--- config.mk ---
export PLATFORM = ihp-sg13g2
export DESIGN_NAME = cc_miss_request_unit
export DESIGN_NICKNAME = d
export VERILOG_FILES = /design/src/rtl/cc_pkg.sv /design/src/rtl/cc_outstanding_counter.sv /design/src/rtl/cc_miss_request_unit.sv
export SDC_FILE = /design/constraint.sdc
export NUM_CORES = 1
export LEC_CHECK = 0
export ABC_AREA = 1
export BUFFER_PORTS_ARGS = -buffer_cell sg13g2_buf_2
export CAP_MARGIN = 40
export CELL_PAD_IN_SITES_DETAIL_PLACEMENT = 2
export CELL_PAD_IN_SITES_GLOBAL_PLACEMENT = 2
export CORE_ASPECT_RATIO = 1.75
export CORE_MARGIN = 20
export CORE_UTILIZATION = 25
export CTS_CLUSTER_DIAMETER = 50
export CTS_CLUSTER_SIZE = 7
export DETAILED_ROUTE_END_ITERATION = 8
export PLACE_DENSITY_LB_ADDON = 0.1
export RECOVER_POWER = 25
export SYNTH_ARGS = -nofsm -noshare
export SYNTH_HDL_FRONTEND = slang
export SYNTH_SLANG_ARGS = --single-unit
--- constraint.sdc ---
create_clock -name clk -period 1 [get_ports clk]
set_input_delay 0.1 -clock clk [delete_from_list [all_inputs] [get_ports clk]]
set_output_delay 0.1 -clock clk [all_outputs]
set_load 0.02 [all_outputs]
--- src/rtl/cc_pkg.sv ---
// Shared cache-controller constants, address field widths and miss-request FSM states.
// No logic; parameters only.
// Imported by the miss-request unit and its outstanding counter.
package cc_pkg;

    localparam int LINE_BYTES = 64;
    localparam int BEAT_BYTES = 8;

    localparam logic [1:0] AXI_BURST_WRAP = 2'b10;
    localparam logic [2:0] AXI_SIZE_8B    = 3'd3;

    // Address split for a 32-bit byte address: tag | index | line offset
    localparam int TAG_W    = 17;
    localparam int INDEX_W  = 9;
    localparam int OFFSET_W = 6;

    typedef enum logic {S_IDLE, S_REQ} miss_req_state_t;

endpackage

--- src/rtl/cc_outstanding_counter.sv ---
// Up/down in-flight counter with simultaneous inc/dec, saturation at 0 and MAX, and a full flag.
// Latency: count updates one cycle after inc/dec; full is combinational from the registered count.
// Backpressure: none internally; callers use full to stop issuing new increments.
module cc_outstanding_counter
    import cc_pkg::*;
#(
    parameter int MAX = 4,
    localparam int W  = $clog2(MAX + 1)
) (
    input  logic         clk,
    input  logic         rst,
    input  logic         inc,
    input  logic         dec,
    output logic [W-1:0] count,
    output logic         full
);

    assign full = (count == W'(MAX));

    // Net change only when exactly one of inc/dec is active; clamp at both ends
    always_ff @(posedge clk) begin
        if (rst) begin
            count <= '0;
        end else if (inc && !dec && count != W'(MAX)) begin
            count <= count + W'(1);
        end else if (dec && !inc && count != '0) begin
            count <= count - W'(1);
        end
    end

    // A retire with nothing in flight means the memory side returned an unrequested RLAST
    always_ff @(posedge clk) begin
        if (!rst) begin
            assert (!(dec && !inc && count == '0))
                else $error("cc_outstanding_counter: RLAST retire with zero outstanding");
        end
    end

endmodule

--- src/rtl/cc_miss_request_unit.sv ---
// Turns accepted cache misses into one AXI AR WRAP burst each, pushing the full miss address to the fill FIFO.
// Latency: accept in cycle N (FIFO push same cycle), ARVALID from N+1; at least two cycles per miss.
// Backpressure: miss_ready_o low while an AR is pending, the miss FIFO is full or MAX_OUTSTANDING fills are in flight.
module cc_miss_request_unit
    import cc_pkg::*;
#(
    parameter int ADDR_W          = 32,
    parameter int MAX_OUTSTANDING = 4,
    parameter int BURST_BEATS     = 8
) (
    input  logic                                   clk,
    input  logic                                   rst,
    input  logic                                   miss_valid_i,
    input  logic [ADDR_W-1:0]                      miss_addr_i,
    output logic                                   miss_ready_o,
    output logic                                   mem_arvalid_o,
    input  logic                                   mem_arready_i,
    output logic [ADDR_W-1:0]                      mem_araddr_o,
    output logic [3:0]                             mem_arlen_o,
    output logic [2:0]                             mem_arsize_o,
    output logic [1:0]                             mem_arburst_o,
    output logic [3:0]                             mem_arid_o,
    input  logic                                   mem_rvalid_i,
    input  logic                                   mem_rready_i,
    input  logic                                   mem_rlast_i,
    input  logic                                   miss_addr_fifo_full_i,
    output logic                                   miss_addr_fifo_wren_o,
    output logic [ADDR_W-1:0]                      miss_addr_fifo_wdata_o,
    output logic [$clog2(MAX_OUTSTANDING+1)-1:0]   outstanding_o
);

    miss_req_state_t state;
    logic            ost_full;
    logic            accept;
    logic            ar_hs;
    logic            r_retire;

    // Fixed burst shape: whole line, 8-byte beats, wrapping so the critical word comes first
    assign mem_arlen_o   = 4'(BURST_BEATS - 1);
    assign mem_arsize_o  = AXI_SIZE_8B;
    assign mem_arburst_o = AXI_BURST_WRAP;
    assign mem_arid_o    = 4'd0;

    // Ready ignores miss_valid_i; the reset term keeps the reset cycle from accepting
    assign miss_ready_o = !rst && (state == S_IDLE) && !miss_addr_fifo_full_i && !ost_full;
    assign accept       = miss_valid_i && miss_ready_o;

    // The FIFO push happens at accept, so the entry always precedes every R beat of its burst
    assign miss_addr_fifo_wren_o  = accept;
    assign miss_addr_fifo_wdata_o = miss_addr_i;

    assign ar_hs    = mem_arvalid_o && mem_arready_i;
    assign r_retire = mem_rvalid_i && mem_rready_i && mem_rlast_i;

    // Two-state request FSM; ARVALID/ARADDR are registered and held until the AR handshake
    always_ff @(posedge clk) begin
        if (rst) begin
            state         <= S_IDLE;
            mem_arvalid_o <= 1'b0;
            mem_araddr_o  <= '0;
        end else begin
            case (state)
                S_IDLE: begin
                    if (accept) begin
                        state         <= S_REQ;
                        mem_arvalid_o <= 1'b1;
                        mem_araddr_o  <= {miss_addr_i[ADDR_W-1:3], 3'b000};
                    end
                end
                S_REQ: begin
                    if (mem_arready_i) begin
                        state         <= S_IDLE;
                        mem_arvalid_o <= 1'b0;
                    end
                end
                default: begin
                    state         <= S_IDLE;
                    mem_arvalid_o <= 1'b0;
                end
            endcase
        end
    end

    cc_outstanding_counter #(
        .MAX (MAX_OUTSTANDING)
    ) u_outstanding (
        .clk   (clk),
        .rst   (rst),
        .inc   (ar_hs),
        .dec   (r_retire),
        .count (outstanding_o),
        .full  (ost_full)
    );

endmodule

After elaboration in Yosys (flattened, before gate mapping)
Cells that the tools add are included.
Operators by class
  multiplexer cells: 8
  eq/ne operators: 4
  reduce and logical (&&, ||, !) cells: 20
  $add $sub $neg: 2
  bitwise gates (word level): 1
Operator list (number)
  1-bit logical AND: 11
  3-bit 2-to-1 mux: 2
  1-bit logical NOT: 5
  1-bit 2-to-1 mux: 4
  2-bit != test (second input constant): 2
  1-bit case mux with 2 select lines: 2
  2-bit AND reduction: 2
  3-bit by 1-bit adder with 3-bit output (second input constant): 1
  3-bit equality test (second input constant): 1
  3-bit != test (second input constant): 1
  3-bit nonzero test: 1
  3-bit by 1-bit subtractor with 3-bit output (second input constant): 1
  2-bit nonzero test: 1
  1-bit inverter: 1
Word-level totals
  word-level logic and storage cells: 39
  output and inout bits: 83
  register bits: 34
  input bits: 40

Logic depth before layout (Yosys ltp)
Gate-level depths: netlist of run 1.
  depth in word-level cells: 7
  mapped depth: 8
  gate-level depth less buffers: 7

Cells and area by module
A second synthesis of run 1 with hierarchy kept.
Second synthesis, totals
  cell total of the unflattened synthesis: 279
  area total of the unflattened synthesis: 3806.6 um2
By module, submodules not included
  cc_miss_request_unit: seq. area each 1518.7 um2, cells each 251, instances 1, area each 3418.3 um2
  cc_outstanding_counter: seq. area each 147.0 um2, cells each 28, instances 1, area each 388.3 um2

Worst setup path before layout of run 1
Ideal clock, no wire load.
  path kind: reg2reg
  from: reg u_outstanding.count[0]
  to: reg mem_araddr_o[10]
  stages on the path, launching flop included: 9
  clock period less this slack: 985 ps
  buffers on the path: 2
  required time: 878 ps
  setup slack: 15 ps
  arrival time: 863 ps
  setup time: 122 ps
  cell sequence: dfrbpq_1 -> nor2_2 -> nand2_2 -> and2_2 -> nand2_2 -> buf_8 -> buf_16 -> o21ai_1 -> a21oi_1
On the way
  word-level cells in the longest chain between the ends: 5
RTL lines
  start, declared: RTL line cc_outstanding_counter.sv:14  | output logic [W-1:0] count,
  start signal, assigned: RTL line cc_outstanding_counter.sv:25  | count <= count + W'(1);
  start signal, assigned: RTL line cc_outstanding_counter.sv:27  | count <= count - W'(1);
  3-bit equality test: RTL line cc_outstanding_counter.sv:18  | assign full = (count == W'(MAX));
  1-bit logical NOT: RTL line cc_miss_request_unit.sv:45  | assign miss_ready_o = !rst && (state == S_IDLE) && !miss_addr_fifo_full_i && !ost_full;
  1-bit logical AND: RTL line cc_miss_request_unit.sv:45
  named net miss_ready_o: RTL line cc_miss_request_unit.sv:15  | output logic miss_ready_o,
  1-bit logical AND: RTL line cc_miss_request_unit.sv:46  | assign accept = miss_valid_i && miss_ready_o;
  2-bit AND reduction (no source line)
  end signal, assigned: RTL line cc_miss_request_unit.sv:67  | mem_araddr_o <= {miss_addr_i[ADDR_W-1:3], 3'b000};
  end, declared: RTL line cc_miss_request_unit.sv:18  | output logic [ADDR_W-1:0] mem_araddr_o,
The timed path passes the listed nets, and every way through them passes these cells.
A chain may end at the register's enable or synchronous reset.

Worst setup path in the final report of run 1
  from: reg state
  to: reg mem_araddr_o[31]
On the way
  word-level cells in the longest chain between the ends: 6
RTL lines
  start, declared: RTL line cc_miss_request_unit.sv:32  | miss_req_state_t state;
  start signal, assigned: RTL line cc_miss_request_unit.sv:58  | state <= S_IDLE;
  start signal, assigned: RTL line cc_miss_request_unit.sv:65  | state <= S_REQ;
  start signal, assigned: RTL line cc_miss_request_unit.sv:72  | state <= S_IDLE;
  1-bit inverter (no source line) (*)
  1-bit logical AND (3 in series): RTL line cc_miss_request_unit.sv:45
  1-bit logical AND: RTL line cc_miss_request_unit.sv:46
  2-bit AND reduction (no source line) (*)
Mark *: on every way between the ends. The rest lies on a longest branch, timed or not.

==> results.md, run 1 <==
- Status: finished, violations left
- Failing checks: setup timing
- Unrepaired setup endpoints after global routing: true
- Fin crit share: 100%
- Crit-path cells: nor3_2, and2_2, nand2_2, buf_8, buf_16, buf_1, o21ai_1, a21oi_1
- Placer Congestion: roughly 0.55
- Die height: 192 um
- Site Rows: 39
- Final instance count without filler cells: roughly 360
- Syn Area/Cell: 14.8 um2
- Overflow after GRT: 0
- Mapped cell area: 0.00329 mm2
- HPWL after DPL: approximately 7.5 mm
- Arr. time, crit path: roughly 1.1 ns
- DRT iter0 DRCs: 66
- # port buffers: 100
- Final setup fails: 1
- CP Data Required Time: ~1.1 ns
- Pin count of the biggest net entering global routing: 9
- GRT Overall Usage: between 5 and 6%
- Storage element area: 0.00167 mm2
- Ports: approximately 120
- TritonCTS Buffers: 9
- Max-Slew Margin vs Limit: a little over nine tenths
- Initial Util: about a quarter
- Reg2Reg Launch Point: state
- Startpoint Class: register
- Worst path slowest cell: dfrbpq_2
- Max-fanout violation count: 0
- Measured slew at the worst slew-check pin: roughly 0.12 ns
- Distinct cells, synth: 21
- Worst-Skew Late Latency: 0.17 ns
- Most common cell after layout, fill and taps aside: buf_2
- WL Metal2: approximately 5.3 mm
- Hold WC Path Type: in2reg
- Clock H-tree levels: 3
- Die Wd: roughly 130 um
- WL final: slightly below 9 mm
- Antenna diodes: 0
- Hold path startpoint: miss_addr_i[21]
- Worst-path fanout max: 4
- Sequential share of the synthesized area: 50.7%
- Total Nets Final: 392
- Setup TNS Final: -0.000445 ns
- Slew Viols, Final: 0
- Max Cap Viol: 0
- Worst VDD drop: roughly 10000 uV
- CTS clk-pin slew, worst paths: 0.03 ns
- Layout cell share with drive strength beyond 1: between 30 and 40%
- Post-layout util: ~37%
- P per Cell Area: around 730 mW/mm2
- Yosys reg bits: 34
- Crit end category: register
- Final clock skew: 0.00234 ns
- CP peak stage delay: ~0.19 ns
- Die area: around 0.024 mm2
- Drt pass-1 iters: 4
- Via count of the routed design: roughly 1600
- Clock net sink count: 34
- Hold_buf cts: 0
- Vias in the first global route: 1777
- Hold WS: between 0.1 and 0.15 ns
- Worst setup startpoint: state
- Routed wl Metal4: 13 um
- Wire per inst: about 25 um
- Bufs on Longest Clock Path: 2
- Tapcells: 0
- Minimum clock period: around 1.0 ns
- Global-route wire length before repair: between 10 and 15 mm
- Syn Inst Count: 222
- Synthesis Warnings: 1
- Setup CP Type: reg2reg
- Final worst setup slack: -0.000445 ns
- Fin. Hold Viols: 0
- Achievable Freq: between 900 and 1000 MHz
- Root Driver: buf_8
- Area grow syn2layout: 44.7%
- Ys flop type: dfrbpq_1
- Core ar.: around 0.013 mm2
- Most frequent cells in the layout: 87 x buf_2, 42 x inv_1, 40 x tiehi
- Fillers: ~930
- CTS tree: done
- Area of the multi-input gates: between 800 and 900 um2
- DR vias/cell: 4.39
- Initial antenna violation count: 0
- Placed Instances: between 300 and 400
- Metal3 wire length: 3.65 mm
- Design Power: 3.49 mW
- Drt drc: 0
- Post-DRT Antenna Nets: 0
- LEAKAGE: between 500 and 600 nW
[state kept, by name, indices dropped and copies added, names as in the netlist]
| register | flops |
|---|---|
| state | 1 |
| u_outstanding.count | 3 |
| mem_arvalid_o | 1 |
| mem_araddr_o | 29 |
[kinds of logic (layout without fill, tap and decap cells)]
family                 after synthesis  count (layout)  share of synthesized area (%)
flip-flops                          34              34                           50.7
buffers and inverters               95             181                           24.0
XOR/XNOR                             1               1                          0.442
other                                2              50                          0.442
AO/OA/AOI/OAI                       65              65                           17.9
AND/OR/NAND/NOR                     25              25                           6.46
[path summary, 6_finish.rpt]
kind                                          to  slack (ns)  depth (start not counted)
worst max-delay path            mem_araddr_o[31]     -0.0004                          8
worst min-delay path            mem_araddr_o[21]        0.13                          3
worst max register to register  mem_araddr_o[31]     -0.0004                          8
worst min register to register  mem_araddr_o[17]        0.28                          2
[routing by layer]
metal | GRT usage [%] | up-vias | part of all wire [%]
Metal5 | 0 | - | 0
Metal4 | 0 | 0 | 0.15
Metal3 | 7.60 | 2 | 41
Metal2 | 14.0 | 663 | 59
Metal1 | - | 899 | -
[worst max-delay path: cells and delay by family, from the launching register on]
| kind | cells | cell delay (ns) |
|---|---|---|
| simple gates | 3 | 0.28 |
| flops | 1 | 0.19 |
| buf+inv | 3 | 0.25 |
| compound gates | 2 | 0.16 |
[cells in the mapped netlist (2+ instances only)]
library cell	count	area [um2]
buf_1	48	348
inv_1	37	201
a21oi_1	34	308
dfrbpq_1	34	1670
o21ai_1	31	281
nand2_1	9	65.3
nand3_1	5	45.4
buf_16	3	136
buf_2	3	27.2
nor2_1	3	21.8
buf_4	2	29.0
buf_8	2	47.2
nand2_2	2	21.8
nor2b_1	2	18.1
[final cells by class]
type | count | share of cell area [%]
sequential | 34 | 35.1
clock inverter | 6 | 0.687
timing repair buffer | 129 | 30.1
inverter | 37 | 4.50
multi-input combinational | 91 | 17.5
tie | 50 | 7.63
clock buffer | 9 | 4.47
[power by group]
group	switching, mW	internal [mW]
logic	0.263	0.194
clock network	0.410	0.678
registers	0.0198	1.93
[timing repair]
| action | CTS | global route |
|---|---|---|
| pin swaps | 2 | 7 |
| setup buffers | 3 | 6 |
| endpoints found under the setup margin | 6 | 26 |
| endpoints found under the hold margin | 0 | 0 |
| resized for setup | 15 | 15 |
[stage by stage]
stage	cell area, um2	setup slack (ns)
global placement	4180	0.0498
CTS	4570	-0.0108
detailed placement	4180	-0.0133
floorplan	3630	0.0149
finish	4750	-0.000445
global route	4750	-0.101
Note: power is estimated with default switching activity, not from simulation.
==> inputs of run 2 (changes only) <==
--- a/config.mk
+++ b/config.mk
@@ -18,6 +18,7 @@
 export DETAILED_ROUTE_END_ITERATION = 8
 export PLACE_DENSITY_LB_ADDON = 0.1
 export RECOVER_POWER = 25
+export SETUP_SLACK_MARGIN = 0.15
 export SYNTH_ARGS = -nofsm -noshare
 export SYNTH_HDL_FRONTEND = slang
 export SYNTH_SLANG_ARGS = --single-unit
==> results.md, run 2 (synthesis gave the netlist of run 1 again) <==
- Status: complete, no violations
- Startpoint Class: register
- Antenna diodes: 0
- Die Wd: roughly 130 um
- Hold_buf cts: 0
- Setup CP Type: reg2reg
- Arr. time, crit path: 1.04 ns
- WL final: ~9.3 mm
- Total Nets Final: about 400
- Setup TNS Final: 0 ns
- Overflow after GRT: 0
- Post-DRT Antenna Nets: 0
- Worst-Skew Late Latency: between 0.15 and 0.2 ns
- Post-Layout Inst Area: ~0.005 mm2
- Bufs on Longest Clock Path: 2
- HPWL after DPL: around 7.5 mm
- Hold WC Path Type: in2reg
- CTS clk-pin slew, worst paths: around 0.030 ns
- DR vias/cell: roughly 4.5
- Tapcells: 0
- Root Driver: buf_8
- Via count of the routed design: around 1600
- Die area: about 0.024 mm2
- Measured slew at the worst slew-check pin: ~0.15 ns
- GRT Overall Usage: 5.29%
- Worst-path fanout max: 6
- Drt pass-1 iters: 4
- Max Cap Viol: 0
- Most frequent cells in the layout: 91 x buf_2, 42 x inv_1, 40 x tiehi
- Worst VDD drop: around 4900 uV
- Worst setup startpoint: u_outstanding.count[0]
- Placer Congestion: 0.563
- Slew Viols, Final: 0
- Area grow syn2layout: 52.7%
- Crit end category: register
- Fillers: roughly 940
- Worst slack, placed: approximately 0.010 ns
- Post-DP Area: roughly 0.0042 mm2
- Unrepaired setup endpoints after global routing: true
- Fin. Hold Viols: 0
- Reg2Reg Launch Point: u_outstanding.count[0]
- Drt drc: 0
- Site Rows: 39
- Minimum clock period: roughly 0.99 ns
- Final worst setup slack: ~0.0095 ns
- Initial antenna violation count: 0
- Core ar.: about 0.013 mm2
- TritonCTS Buffers: 9
- Final clock skew: 0.00176 ns
- LEAKAGE: slightly below 500 nW
- Final setup fails: 0
- Clock net sink count: 34
- Top flop regs: mem_araddr_o (29), u_outstanding.count (3)
- DRT iter0 DRCs: 47
- Layout cell share with drive strength beyond 1: between 30% and 40%
- Wire per inst: roughly 25 um
- Ports: between 100 and 150
- # port buffers: 100
- Clock H-tree levels: 3
- Most common cell after layout, fill and taps aside: buf_2
- P per Cell Area: around 700 mW/mm2
- Achievable Freq: between 1000 and 1500 MHz
- Max-fanout violation count: 0
- Fin crit share: a little under 100%
- Max-Slew Margin vs Limit: a little over nine tenths
- CP Data Required Time: about 1.1 ns
- Die height: ~190 um
- Hold path startpoint: miss_addr_i[21]
- Pin count of the biggest net entering global routing: 9
- Initial Util: 25.8%
- Global-route wire length before repair: between 10 and 15 mm
- Vias in the first global route: around 1800
- Most flops, register: mem_araddr_o
- Max reg flops: 29
- CTS tree: done
-- run 2: cell types whose count changed in the layout (fill, tap and decap cells not counted), moves of 2 or more --
| cell | previous run | this run |
|---|---|---|
| dfrbpq_1 | 32 | 30 |
| dfrbpq_2 | 2 | 4 |
| a21oi_2 | 0 | 3 |
| buf_1 | 25 | 30 |
| nand2_1 | 8 | 2 |
| a21oi_1 | 34 | 31 |
| buf_2 | 87 | 91 |
| nand2_2 | 3 | 9 |
| buf_16 | 4 | 7 |
-- run 2: path summary, 6_finish.rpt --
path	to	slack [ns]	cells past startpoint
worst max-delay path	mem_araddr_o[18]	0.009	9
worst min-delay path	mem_araddr_o[21]	0.13	3
worst max register to register	mem_araddr_o[18]	0.009	9
worst min register to register	mem_araddr_o[24]	0.28	2
-- run 2: stage by stage --
step / instances / util, % / power, mW / hold WS (ns)
finish: 368 / 39.4 / 3.53 / 0.132
global route: 368 / 39.4 / 3.67 / 0.128
CTS: 360 / 37.6 / 3.54 / 0.118
detailed placement: 332 / 32.9 / 2.38 / 0.200
global placement: 332 / 32.9 / 2.37 / 0.200
floorplan: 270 / - / 2.23 / 0.153
-- run 2: report_power, final --
| part | total [mW] | switching (mW) | internal (mW) |
|---|---|---|---|
| Sequential | 1.95 | 0.0205 | 1.93 |
| Combinational | 0.498 | 0.276 | 0.222 |
| Clock | 1.08 | 0.405 | 0.678 |
-- run 2: per-layer routing --
layer	up-vias	GRT usage (%)	wire (um)
Metal5	-	0	0
Metal4	0	0	41
Metal3	4	7.22	3460
Metal2	712	14.9	5760
Metal1	922	-	-
-- run 2: layout make-up --
| cell class | instances | area (um2) | share of cell area [%] |
|---|---|---|---|
| tie | 50 | 363 | 7.23 |
| clock buffer | 9 | 212 | 4.23 |
| sequential | 34 | 1670 | 33.3 |
| inverter | 37 | 214 | 4.27 |
| timing repair buffer | 141 | 1650 | 32.9 |
| multi-input combinational | 91 | 873 | 17.4 |
| clock inverter | 6 | 32.7 | 0.651 |
-- run 2: worst max-delay path, stage by stage, from the launching register on --
cell      delay, ns
dfrbpq_2       0.18
nor2_2         0.07
nand2_2        0.06
and2_2         0.11
nand2_2        0.05
buf_2          0.08
buf_8          0.08
buf_4          0.10
o21ai_1        0.07
a21oi_1        0.06
-- run 2: repair_timing --
action | in CTS | in global routing
cloned | 0 | 0
pin swaps | 11 | 18
resized for setup | 32 | 23
setup endpoints to repair | 35 | 36
setup buffers | 13 | 8
endpoints found under the hold margin | 0 | 0
==> inputs of run 3 (changes only) <==
--- a/config.mk
+++ b/config.mk
@@ -18,7 +18,7 @@
 export DETAILED_ROUTE_END_ITERATION = 8
 export PLACE_DENSITY_LB_ADDON = 0.1
 export RECOVER_POWER = 25
-export SETUP_SLACK_MARGIN = 0.15
+export SETUP_SLACK_MARGIN = 0.05
 export SYNTH_ARGS = -nofsm -noshare
 export SYNTH_HDL_FRONTEND = slang
 export SYNTH_SLANG_ARGS = --single-unit
==> results.md, run 3 (synthesis gave the netlist of run 1 again) <==
- Arr. time, crit path: 1.03 ns
- Area grow syn2layout: 45.5%
- Fin. Hold Viols: 0
- Wire per inst: approximately 25 um
- CP peak stage delay: ~0.18 ns
- Setup CP Type: reg2reg
- Ports: ~120
- Max Cap Viol: 0
- Drt drc: 0
- Initial Util: 25.8%
- LEAKAGE: around 510 nW
- Clock net sink count: 34
- Measured slew at the worst slew-check pin: between 0.15 and 0.2 ns
- Layout cell share with drive strength beyond 1: approximately a third
- P per Cell Area: ~730 mW/mm2
- Placed Instances: 330
- Unrepaired setup endpoints after global routing: true
- Worst path slowest cell: dfrbpq_2
- Initial antenna violation count: 0
- Core ar.: between 0.01 and 0.015 mm2
- Overflow after GRT: 0
- DRT iter0 DRCs: 27
- Worst VDD drop: 8050 uV
- Worst-Skew Late Latency: 0.17 ns
- Antenna diodes: 0
- Clock H-tree levels: 3
- Site Rows: 39
- DR vias/cell: 4.31
- Buffers and inverters on the worst path: 3
- Final setup fails: 0
- Bufs on Longest Clock Path: 2
- Die Wd: ~130 um
- # port buffers: 100
- Hold WC Path Type: in2reg
- Post-DRT Antenna Nets: 0
- HPWL after DPL: about 7.4 mm
- TritonCTS Buffers: 9
- Max-fanout violation count: 0
- Drt pass-1 iters: 3
- Minimum clock period: between 0.9 and 1 ns
- Hold_buf cts: 0
- Placer Congestion: approximately 0.55
- Achievable Freq: 1010 MHz
- CP Data Required Time: about 1.0 ns
- WL final: about 9 mm
- Fin crit share: 99.1%
- CTS clk-pin slew, worst paths: ~0.030 ns
- Crit end category: register
- Status: complete, no violations
- Crit path max-delay family: simple AND/OR/NAND/NOR gates
- Global-route wire length before repair: about 13 mm
- Tapcells: 0
- Total Nets Final: roughly 400
- CTS tree: done
- Final instance count without filler cells: 359
- Most flops, register: mem_araddr_o
- Final clock skew: 0.00249 ns
- Most frequent cells in the layout: 89 x buf_2, 42 x inv_1, 40 x tiehi
- Worst-path fanout max: 8
- Crit-path cells: nor2_2, nand2_2, and2_2, nand2_2, buf_2, buf_8, buf_8, o21ai_1, a21oi_1
- Vias in the first global route: between 1500 and 2000
- Root Driver: buf_8
- Post-layout util: a little under two fifths
- Top flop regs: mem_araddr_o (29), u_outstanding.count (3)
- Pin count of the biggest net entering global routing: 9
- Hold WS: around 0.14 ns
- Via count of the routed design: 1549
- GRT Overall Usage: 5.28%
- Startpoint Class: register
- Max reg flops: 29
- Die height: around 190 um
- Slew Viols, Final: 0
- Max-Slew Margin vs Limit: a little over nine tenths
- Most common cell after layout, fill and taps aside: buf_2
- Die area: about 0.024 mm2
-- run 3: changes by cell type in the layout (fill, tap and decap cells not counted) --
cell and change:
nor2_2 -2, nand2_2 -6, buf_1 -3, nor2_1 +2
nand2_1 +6, a21oi_2 -3, buf_2 -2, buf_16 -3
a21oi_1 +3, buf_4 -1
-- run 3: stage by stage --
step / setup slack, ns / area (um2) / total power, mW / TNS, ns
2_1_floorplan: 0.0717 / 3640 / 2.23 / 0
3_3_place_gp: 0.0428 / 4250 / 2.38 / 0
4_1_cts: 0.0137 / 4680 / 3.52 / 0
3_5_place_dp: 0.0203 / 4250 / 2.39 / 0
5_1_grt: -0.0907 / 4780 / 3.65 / -0.614
6_report: 0.00908 / 4780 / 3.49 / 0
-- run 3: worst paths after layout --
path	start	end	slack [ns]	cells after the start
worst max register to register	u_outstanding.count[0]	mem_araddr_o[31]	0.009	9
worst max-delay path	u_outstanding.count[0]	mem_araddr_o[31]	0.009	9
worst min-delay path	miss_addr_i[14]	mem_araddr_o[14]	0.14	3
worst min register to register	mem_araddr_o[29]	mem_araddr_o[29]	0.28	2
-- run 3: repair_timing --
item / CTS / global route
pin swaps: 5 / 11
setup endpoints to repair: 18 / 33
gates resized for setup: 13 / 9
setup buffers: 12 / 5
-- run 3: layout make-up --
cell class	instances	area, um2
tie cells	50	363
repair buffers	132	1460
fillers	929	7960
clock buffers	9	212
flip-flops and latches	34	1670
multi-input cells	91	827
inverters	37	214
clock inverters	6	32.7
-- run 3: routing by layer --
metal / up-vias / track usage, % / wire, um
Metal3: 0 / 7.34 / 3530
Metal4: 0 / 0.0194 / 0
Metal1: 901 / - / -
Metal5: - / 0 / 0
Metal2: 648 / 14.7 / 5490
-- run 3: worst reg2reg max path: stages, from the launching register on --
cell and delay, ns:
dfrbpq_2 0.18, nor2_2 0.08, nand2_2 0.06, and2_2 0.10, nand2_2 0.05, buf_2 0.08, buf_8 0.08, buf_8 0.08
o21ai_1 0.07, a21oi_1 0.08
-- run 3: where the power goes --
| group | switching (mW) | total, mW | internal, mW |
|---|---|---|---|
| combinational | 0.262 | 0.456 | 0.194 |
| sequential | 0.0212 | 1.95 | 1.93 |
| clock | 0.403 | 1.08 | 0.678 |
